File: src/rtl/mul_share_arbiter.sv
// Shares one multi-cycle multiplier between two requesters, round-robin on contention.
// gnt one cycle after req seen in IDLE; vld one cycle after mul_done or after a watchdog timeout.
module mul_share_arbiter #(
    parameter int DW      = 16,
    parameter int TIMEOUT = 15,
    parameter int TW      = 4
) (
    input  logic            clk,
    input  logic            reset,
    input  logic            req0,
    input  logic [DW-1:0]   a0,
    input  logic [DW-1:0]   b0,
    input  logic            req1,
    input  logic [DW-1:0]   a1,
    input  logic [DW-1:0]   b1,
    output logic            gnt0,
    output logic            gnt1,
    output logic            vld0,
    output logic            vld1,
    output logic [2*DW-1:0] res,
    output logic            err,
    output logic            mul_start,
    output logic [DW-1:0]   mul_a,
    output logic [DW-1:0]   mul_b,
    input  logic            mul_done,
    input  logic [2*DW-1:0] mul_result
);
    typedef enum logic [1:0] {IDLE, ISSUE, WAIT, RESP} state_t;

    state_t            state_q;
    logic [TW-1:0]     wdog_q;
    logic              last_q;
    logic              owner_q;
    logic              gnt0_q, gnt1_q, vld0_q, vld1_q, err_q, start_q;
    logic [2*DW-1:0]   res_q;
    logic [DW-1:0]     mul_a_q, mul_b_q;

    logic              sel1_d;
    logic [TW-1:0]     wdog_d;

    // Requester 1 wins when it is alone, or when both ask and 0 was served last.
    always_comb begin
        sel1_d = req1 & (~req0 | ~last_q);
        wdog_d = wdog_q + TW'(1);
    end

    always_ff @(posedge clk) begin
        if (reset) begin
            state_q <= IDLE;
            wdog_q  <= '0;
            last_q  <= 1'b1;
            owner_q <= 1'b0;
            gnt0_q  <= 1'b0;
            gnt1_q  <= 1'b0;
            vld0_q  <= 1'b0;
            vld1_q  <= 1'b0;
            err_q   <= 1'b0;
            start_q <= 1'b0;
            res_q   <= '0;
            mul_a_q <= '0;
            mul_b_q <= '0;
        end else begin
            gnt0_q  <= 1'b0;
            gnt1_q  <= 1'b0;
            vld0_q  <= 1'b0;
            vld1_q  <= 1'b0;
            start_q <= 1'b0;
            case (state_q)
                IDLE: begin
                    if (req0 | req1) begin
                        owner_q <= sel1_d;
                        gnt0_q  <= ~sel1_d;
                        gnt1_q  <= sel1_d;
                        start_q <= 1'b1;
                        mul_a_q <= sel1_d ? a1 : a0;
                        mul_b_q <= sel1_d ? b1 : b0;
                        state_q <= ISSUE;
                    end
                end
                ISSUE: begin
                    wdog_q  <= '0;
                    state_q <= WAIT;
                end
                WAIT: begin
                    wdog_q <= wdog_d;
                    // A done pulse in the final watchdog cycle still counts as success.
                    if (mul_done) begin
                        res_q   <= mul_result;
                        err_q   <= 1'b0;
                        vld0_q  <= ~owner_q;
                        vld1_q  <= owner_q;
                        state_q <= RESP;
                    end else if (wdog_q == TW'(TIMEOUT - 1)) begin
                        res_q   <= '0;
                        err_q   <= 1'b1;
                        vld0_q  <= ~owner_q;
                        vld1_q  <= owner_q;
                        state_q <= RESP;
                    end
                end
                RESP: begin
                    last_q  <= owner_q;
                    state_q <= IDLE;
                end
                default: state_q <= IDLE;
            endcase
        end
    end

    assign gnt0      = gnt0_q;
    assign gnt1      = gnt1_q;
    assign vld0      = vld0_q;
    assign vld1      = vld1_q;
    assign res       = res_q;
    assign err       = err_q;
    assign mul_start = start_q;
    assign mul_a     = mul_a_q;
    assign mul_b     = mul_b_q;
endmodule

File: config.mk
export PLATFORM = asap7
export DESIGN_NAME = mul_share_arbiter
export DESIGN_NICKNAME = d
export VERILOG_FILES = /design/src/rtl/mul_share_arbiter.sv
export SDC_FILE = /design/constraint.sdc
export NUM_CORES = 1
export LEC_CHECK = 0
export BUFFER_PORTS_ARGS = -buffer_cell BUFx2_ASAP7_75t_R
export CAP_MARGIN = 5
export CORE_AREA = 2 2 15.3 15.5
export CORNER = WC
export CTS_BUF_LIST = BUFx4_ASAP7_75t_R BUFx8_ASAP7_75t_R BUFx16f_ASAP7_75t_R
export CTS_CLUSTER_SIZE = 16
export DETAILED_ROUTE_END_ITERATION = 10
export DIE_AREA = 0 0 17.3 17.5
export MAX_ROUTING_LAYER = M5
export PLACE_DENSITY = 0.49
export SYNTH_ARGS = -nofsm -noshare
export SYNTH_HDL_FRONTEND = slang
export SYNTH_SLANG_ARGS = --single-unit
File: constraint.sdc
# times in ps, capacitances in fF
create_clock -name clk -period 386 [get_ports clk]
set_clock_uncertainty 10 [all_clocks]
set_input_delay 19.3 -clock clk [delete_from_list [all_inputs] [get_ports clk]]
set_output_delay 19.3 -clock clk [all_outputs]
set_load 2 [all_outputs]
==> results of run 1 <==
==> per-stage QoR <==
| step | utilization (%) | area, um2 | cells | power, W | hold WS [ps] |
|---|---|---|---|---|---|
| floorplan | - | 48.3 | 358 | 0.000274 | 23.1 |
| global route | 48.0 | 84.1 | 896 | 0.000494 | -0.398 |
| CTS | 42.3 | 74.0 | 759 | 0.000462 | -56.1 |
| detailed placement | 35.7 | 62.6 | 615 | 0.000308 | 46.9 |
| global placement | 35.7 | 62.6 | 615 | 0.000308 | 46.6 |
| finish | 48.0 | 84.1 | 896 | 0.000479 | 5.84 |
==> power groups by stage <==
stage          Clock, W  Sequential (W)  Combinational, W
6_report       0.000144        0.000212          0.000123
5_1_grt        0.000152        0.000213          0.000129
4_1_cts        0.000146        0.000212          0.000104
3_5_place_dp          0        0.000220         0.0000878
3_3_place_gp          0        0.000220         0.0000876
2_1_floorplan         0        0.000220         0.0000546
==> registers in the layout, indices dropped and copies added (netlist names) <==
register / flops
err: 1
gnt0: 1
gnt1: 1
last_q: 1
mul_a: 16
mul_b: 16
mul_start: 1
owner_q: 1
res: 32
state_q: 2
vld0: 1
vld1: 1
wdog_q: 4
==> synthesized netlist by cell type <==
cell type   n
OR5x1       1
BUFx3       5
AND4x1      2
AND5x1      1
AND3x1      7
INVx2       1
AND2x2      3
NOR2x1      2
OA211x2     3
OR3x1       3
BUFx6f      3
OR2x2       1
NAND2x1    37
AOI211x1    1
BUFx12f     2
AOI21x1    32
DFFHQNx1   78
BUFx2      18
OAI21x1     1
AND3x2      1
AO222x2    32
AO31x2      1
AO21x1     36
AO32x1      2
OA21x2      5
INVx1      79
INVx4       1
==> area by class of cell <==
| type | instances | share of cell area [%] |
|---|---|---|
| repair buffers | 452 | 39.7 |
| clock inverters | 5 | 0.642 |
| clock buffers | 11 | 1.86 |
| flip-flops and latches | 78 | 27.1 |
| well taps | 98 | 3.40 |
| inverters | 81 | 4.28 |
| multi-input cells | 171 | 23.0 |
==> worst min path at each step <==
stage                               from  slack [ps]        end  depth (start not counted)
after global placement             reset          47    res[16]                          2
after global routing              b0[13]        -0.4  mul_b[13]                          4
after CTS                 mul_result[16]         -56    res[16]                          3
final                             b1[14]           6  mul_b[14]                          4
after floorplan            mul_result[0]          23     res[0]                          2
after detailed placement           reset          47    res[16]                          2
==> timing repair <==
| action | in CTS | in global routing |
|---|---|---|
| gates resized for setup | 0 | 2 |
| hold buffers | 128 | 136 |
| setup buffers | 0 | 1 |
| hold endpoints to repair | 74 | 40 |
| setup endpoints to repair | 0 | 52 |
==> critical path, delay by kind of cell (launching register included) <==
family / cells / cell delay, ps
AO/OA/AOI/OAI: 2 / 123
buffers and inverters: 2 / 77
AND/OR/NAND/NOR: 1 / 36
flip-flops: 1 / 101
==> routing by layer <==
| metal | wire length, um | track usage (%) | vias to the layer above |
|---|---|---|---|
| M7 | 0 | - | - |
| M6 | 0 | - | 0 |
| M5 | 110 | 2.93 | 0 |
| M4 | 178 | 3.01 | 83 |
| M3 | 752 | 10.7 | 323 |
| M2 | 638 | 12.8 | 2623 |
| M1 | - | - | 2077 |
==> cell families after synthesis <==
logic type	synth area share [%]
AO/OA/AOI/OAI	29.2
buffers and inverters	13.1
flip-flops	47.1
AND/OR/NAND/NOR	10.7
==> out/metrics.yaml, run 1 <==
status: "complete, no violations"
grt_max_degree: 34
final_cell_mix: "BUFx2, INVx1, DFFHQNx1"
worstSetupStartpoint: "state_q[1]"
finalNetCount: 894
multi_input_area_um2: 19.3
final-setup-viol-count: 0
dp_hpwl_um: 1130
synth_area_um2: 48.3
tightestPinTransition_ps: 211
via_per_inst: 5.70
worstRegToRegCells: 5
dieArea_um2: 303
grt_pass1_vias: 4516
die_width_um: 17.3
p_sw_share_pct: 28.3
p_int_w: 0.000342
clockBufferDepth: 2
cts-root-buf: "BUFx4"
crit_path_top_delay_cell: "DFFHQNx1"
hold_violations: 0
final.min_clock_period_ps: 370
postRouteAntennaNets: 0
routed_wl_um: 1680
start_kind: "flop"
antenna_cells: 0
syn_nets: 459
regArea_um2: 22.7
finalWeightedCongestion: 0.595
cts_tree: "built"
worstSetupPathType: "reg -> reg"
core_area_um2: 175
maxCapViolations: 0
fmax_mhz: 2700
clk_latency_ps: 95
finalMaxSlewViolations: 0
cts-htree-levels: 3
fin_ws_ps: 16.0
worstPathCellList: "OA211x2 -> OR2x2 -> INVx1 -> BUFx3 -> AO222x2"
ios: 171
cts_buffers: 9
arrival_ps: 434
synth_top_cell_by_area: "DFFHQNx1"
synth-seq-area-share_pct: 47.1
start_util_pct: 27.6
vias: 5106
rows: 49
synthTopCellsByArea: "DFFHQNx1, AO222x2, AOI21x1"
synth_top_area_share_pct: 47.1
area_growth_pct: 73.9
path_clk_slew_ps: 45
leakage_nw: 1120
cp-end-kind: "flop"
fin_crit_sh_pct: 95.8
grt_first_pass_wirelength_um: 2280
numPortBuffers: 170
drt-initial-drc-count: 162
critPathCapture: "mul_b[10]"
cp_max_fo: 24
clockPowerShare_pct: 30.0
hp-class: "in -> reg"
r2r_start: "state_q[1]"
drtPass1Iterations: 3
grt_overflow: 0
die_y_um: 17.5
syn_area_per_cell_um2: 0.135
nFillCells: 889
yosys_register_bits: 78
synthCells: 358
cts.sinks: 78
grt.total_usage_pct: 7.77
reg2reg_to: "mul_b[10]"
critPathRequiredTime_ps: 450
final_common_cell: "BUFx2"
switching_power_w: 0.000136
slew_headroom_pct: 34.1
pwr-share-comb_pct: 25.7
crit_path_max_incr_delay_ps: 101
ir_worst_vdd_mv: 2.08
pwr-share-seq_pct: 44.3
synth.distinct_cells: 27
wl_per_cell_um: 1.87
yosys_warnings: 1
r2r_setup_slack_ps: 16
dp_worst_setup_slack_ps: 11.0
drive_above_1_share_pct: 64.8
powerDensity_nw_per_um2: 5700
final.setup.tns_ps: 0
drc: 0
rsz0062_at_grt: "no"
(Power assumes the default switching activity.)
==> run 2, diff against run 1 <==
==> constraint.sdc (replaced) <==
# times in ps, capacitances in fF
create_clock -name clk -period 410 [get_ports clk]
set_clock_uncertainty 10 [all_clocks]
set_input_delay 20.5 -clock clk [delete_from_list [all_inputs] [get_ports clk]]
set_output_delay 20.5 -clock clk [all_outputs]
set_load 2 [all_outputs]
==> out/metrics.yaml, run 2 (synthesis results as in run 1) <==
status: "complete, no violations"
post-route-util_pct: 46.5  # -1.5 points
min_from: "a0[7]"
die_y_um: 17.5  # unchanged
area_growth_pct: 68.3
rsz0062_at_grt: "no"
finalWeightedCongestion: 0.590  # -0.82%
reg2reg_to: "mul_b[12]"
die_width_um: 17.3  # unchanged
worstRegToRegCells: 6  # +1
cts-root-buf: "BUFx4"
final_cell_mix: "BUFx2, INVx1, DFFHQNx1"
vias: 4967  # -2.7%
critPathRequiredTime_ps: 475  # +25 ps
core_area_um2: 175  # unchanged
grt_first_pass_wirelength_um: 2220  # -2.8%
grt.total_usage_pct: 7.60  # -0.17 points
fmax_mhz: 2520  # -6.9%
drt-initial-drc-count: 97  # -40%
grt_max_degree: 34  # unchanged
tightestPinTransition_ps: 208  # -3.49 ps
antenna_cells: 0  # unchanged
cts-resized-gates: 0  # unchanged
cts.sinks: 78  # unchanged
finalNetCount: 858  # -4.0%
final_common_cell: "BUFx2"
maxCapViolations: 0  # unchanged
ios: 171  # unchanged
final.min_clock_period_ps: 397  # +27.2 ps
final.setup.tns_ps: 0  # unchanged
fin_crit_sh_pct: 96.9  # +1.0 points
slew_headroom_pct: 35.2  # +1.1 points
start_util_pct: 27.6  # unchanged
cts_tree: "built"
holdPathStages: 4  # unchanged
grt_overflow: 0  # unchanged
r2r_start: "state_q[1]"
cts-htree-levels: 3  # unchanged
clockBufferDepth: 2  # unchanged
routed_wl_um: 1580  # -5.7%
wl_per_cell_um: 1.84  # -1.8%
holdPathEnd: "mul_a[7]"
dp_hpwl_um: 1080  # -4.0%
largest_reg_flops: 32  # unchanged
wl_m2_um: 640  # +0.31%
postRouteAntennaNets: 0  # unchanged
rows: 49  # unchanged
final-setup-viol-count: 0  # unchanged
drtPass1Iterations: 4  # +1
dr_wl_m3_um: 655  # -13%
drive_above_1_share_pct: 63.0  # -1.8 points
powerDensity_nw_per_um2: 5640  # -0.99%
hold_violations: 0  # unchanged
hp-class: "in -> reg"
dieArea_um2: 303  # unchanged
numPortBuffers: 170  # unchanged
grt_pass1_vias: 4355  # -3.6%
arrival_ps: 463  # +29 ps
cp-end-kind: "flop"
r2r_setup_slack_ps: 13  # -3 ps
finalMaxSlewViolations: 0  # unchanged
leakage_nw: 1070  # -4.7%
cts_buffers: 9  # unchanged
worstSetupPathType: "reg -> reg"
path_clk_slew_ps: 41  # -3 ps
ir_worst_vdd_mv: 2.08  # -0.26%
drc: 0  # unchanged
cp_max_fo: 33  # +38%
wl_m4_um: 173  # -2.8%
start_kind: "flop"
via_per_inst: 5.78  # +1.3%
clk_latency_ps: 94  # about the same
run 2: power by group:
group / switching (W) / leakage [nW] / internal (W)
Clock: 0.0000693 / 44.3 / 0.0000793
Sequential: 0.00000474 / 207 / 0.000195
Combinational: 0.0000491 / 821 / 0.0000606
Total: 0.000123 / 1070 / 0.000335
run 2: worst max path at each step:
stage | endpoint | slack [ps] | startpoint
global placement | mul_a[7] | 46 | state_q[0]
CTS | mul_b[7] | 17 | state_q[0]
floorplan | res[15] | 42 | state_q[1]
finish | mul_b[12] | 13 | state_q[1]
global route | mul_b[12] | 1 | state_q[0]
detailed placement | mul_b[7] | 44 | state_q[0]
run 2: metal layers:
layer	part of all wire [%]	track usage, %
M2	40	13.5
M5	7.2	3.01
M6	0	-
M7	0	-
M3	41	9.66
M4	11	2.70
run 2: critical path: stages, from the launching register on:
cell and delay [ps]:
DFFHQNx1 102, OA211x2 66, OR2x2 36, INVx1 12, BUFx5 54, AO222x2 57, BUFx2 27
run 2: through the flow:
step | setup slack, ps | cells | instance area [um2] | power (W) | hold slack [ps]
after floorplan | 41.7 | 358 | 48.3 | 0.000258 | 24.3
after global placement | 46.1 | 610 | 62.0 | 0.000288 | 50.9
after detailed placement | 44.4 | 610 | 62.0 | 0.000288 | 52.2
after CTS | 17.2 | 752 | 73.5 | 0.000447 | -49.0
after global routing | 1.17 | 860 | 81.4 | 0.000473 | 0.768
final | 12.8 | 860 | 81.4 | 0.000459 | 9.86
run 2: repair_timing:
action,4_1_cts,5_1_grt
setup buffers,0,1
hold buffers,126,107
endpoints found under the setup margin,0,2
endpoints found under the hold margin,73,39
run 2: cell type report:
class / instances / area [um2]
Clock buffer: 13 / 2.06
Clock inverter: 3 / 0.292
Fill cell: 823 / 93.7
Inverter: 81 / 3.60
Multi-Input combinational cell: 171 / 19.3
Sequential cell: 78 / 22.7
Tap cell: 98 / 2.86
Timing Repair Buffer: 416 / 30.5
==> run 3, diff against run 2 <==
--- a/config.mk
+++ b/config.mk
@@ -13,7 +13,6 @@
 export CTS_CLUSTER_SIZE = 16
 export DETAILED_ROUTE_END_ITERATION = 10
 export DIE_AREA = 0 0 17.3 17.5
-export MAX_ROUTING_LAYER = M5
 export PLACE_DENSITY = 0.49
 export SYNTH_ARGS = -nofsm -noshare
 export SYNTH_HDL_FRONTEND = slang
==> out/metrics.yaml, run 3 (synthesis results as in run 1) <==
dr_wl_m3_um: 688  # +5.0%
finalWeightedCongestion: 0.540  # -8.5%
dp_hpwl_um: 1090  # +1.2%
drive_above_1_share_pct: 63.2  # +0.24 points
switching_power_w: 0.000121  # -1.5%
clockBufferDepth: 2  # unchanged
area_growth_pct: 68.5
pwr-share-seq_pct: 45.4  # +1.8 points
arrival_ps: 463  # about the same
fmax_mhz: 2520  # +0.28%
cts-resized-gates: 0  # unchanged
drtPass1Iterations: 4  # unchanged
grt_overflow: 0  # unchanged
start_util_pct: 27.6  # unchanged
final_common_cell: "BUFx2"
cp-end-kind: "flop"
routed_wl_um: 1600  # +0.95%
powerDensity_nw_per_um2: 5410  # -4.2%
final.setup.tns_ps: 0  # unchanged
crit_path_top_delay_cell: "DFFHQNx1"
maxCapViolations: 0  # unchanged
tightestPinTransition_ps: 211  # +3.50 ps
slew_headroom_pct: 34.1  # -1.1 points
via_per_inst: 5.72  # -0.94%
grt_max_degree: 34  # unchanged
clockPowerShare_pct: 29.3  # -3.1 points
critPathRequiredTime_ps: 477  # +2 ps
leakage_nw: 1070  # -0.14%
vias: 4949  # -0.36%
p_int_w: 0.000318  # -5.1%
cts-root-buf: "BUFx4"
postRouteAntennaNets: 0  # unchanged
clk_latency_ps: 93  # about the same
rows: 49  # unchanged
rsz0062_at_grt: "no"
antenna_cells: 0  # unchanged
numPortBuffers: 170  # unchanged
final-setup-viol-count: 0  # unchanged
pwr-share-comb_pct: 25.3  # +1.2 points
critPathCapture: "mul_a[7]"
ir_worst_vdd_mv: 1.72  # -17%
hold_violations: 0  # unchanged
wl_m2_um: 615  # -3.9%
cp_max_fo: 33  # unchanged
crit_path_max_incr_delay_ps: 102  # about the same
reg2reg_to: "mul_a[7]"
die_y_um: 17.5  # unchanged
grt_first_pass_wirelength_um: 2260  # +1.6%
die_width_um: 17.3  # unchanged
r2r_setup_slack_ps: 14  # about the same
p_sw_share_pct: 27.6  # +0.74 points
finalMaxSlewViolations: 0  # unchanged
final_cell_mix: "BUFx2, INVx1, DFFHQNx1"
status: "complete, no violations"
path_clk_slew_ps: 42  # about the same
start_kind: "flop"
drc: 0  # unchanged
cts_tree: "built"
r2r_start: "state_q[1]"
cts-htree-levels: 3  # unchanged
core_area_um2: 175  # unchanged
wl_m4_um: 185  # +6.9%
grt_pass1_vias: 4257  # -2.3%
ios: 171  # unchanged
cts_buffers: 9  # unchanged
total_power_w: 0.000440  # -4.1%
worstRegToRegCells: 6  # unchanged
worstSetupStartpoint: "state_q[1]"
dieArea_um2: 303  # unchanged
cts.sinks: 78  # unchanged
fin_crit_sh_pct: 96.6  # -0.27 points
final.min_clock_period_ps: 396  # -1.12 ps
finalNetCount: 863  # +0.58%
wl_per_cell_um: 1.85  # +0.36%
largest_reg_flops: 32  # unchanged
hp-class: "in -> reg"
grt.total_usage_pct: 5.90  # -1.7 points
drt-initial-drc-count: 117  # +21%
worstSetupPathType: "reg -> reg"
worstPathCellList: "OA211x2 -> OR2x2 -> INVx1 -> BUFx5 -> AO222x2 -> BUFx2"
[run 3: through the flow]
step	std cells	cell area [um2]	worst slack [ps]	hold slack [ps]	utilization [%]
final	865	81.4	13.9	9.09	46.5
after detailed placement	610	62.0	44.9	51.2	35.4
after global placement	610	62.0	46.2	49.9	35.4
after CTS	754	73.4	16.9	-49.5	41.9
after floorplan	358	48.3	41.7	24.3	-
after global routing	865	81.4	2.96	0.812	46.5
[run 3: critical path, delay by kind of cell, from the launching register on]
family | cells | cell delay [ps]
simple gates | 1 | 36
flops | 1 | 102
compound gates | 2 | 125
buf+inv | 3 | 93
[run 3: per-layer routing]
layer,global-route usage (%),up-vias,share of wire (%)
M1,-,2015,-
M2,13.7,2489,38
M3,9.91,347,43
M4,2.51,94,12
M5,3.04,4,6.8
M6,0,0,0
M7,0,-,0
[run 3: worst min path at each step]
stage	startpoint	endpoint	slack (ps)	depth (start not counted)
floorplan	mul_result[0]	res[0]	24	2
global placement	reset	res[24]	50	2
CTS	a1[6]	mul_a[6]	-50	2
global route	a0[3]	mul_a[3]	0.8	4
finish	a0[3]	mul_a[3]	9	4
detailed placement	reset	res[28]	51	2
[run 3: power groups by stage]
stage                     sequential, W  clock (W)  combinational (W)
after floorplan                0.000207          0          0.0000514
after global placement         0.000208          0          0.0000810
after detailed placement       0.000207          0          0.0000812
after CTS                      0.000200   0.000132          0.0000968
after global routing           0.000201   0.000137           0.000117
final                          0.000200   0.000129           0.000111
[run 3: repair_timing]
action                                  CTS  global route
setup buffers                             0             1
hold buffers                            128           110
endpoints found under the hold margin    73            37
endpoints found under the setup margin    0             5
[run 3: cell type report]
type	count	area (um2)
fill	913	93.6
timing repair buffer	421	31.0
sequential	78	22.7
multi-input combinational	171	19.3
inverter	81	3.60
tap	98	2.86
clock buffer	11	1.56
clock inverter	5	0.423
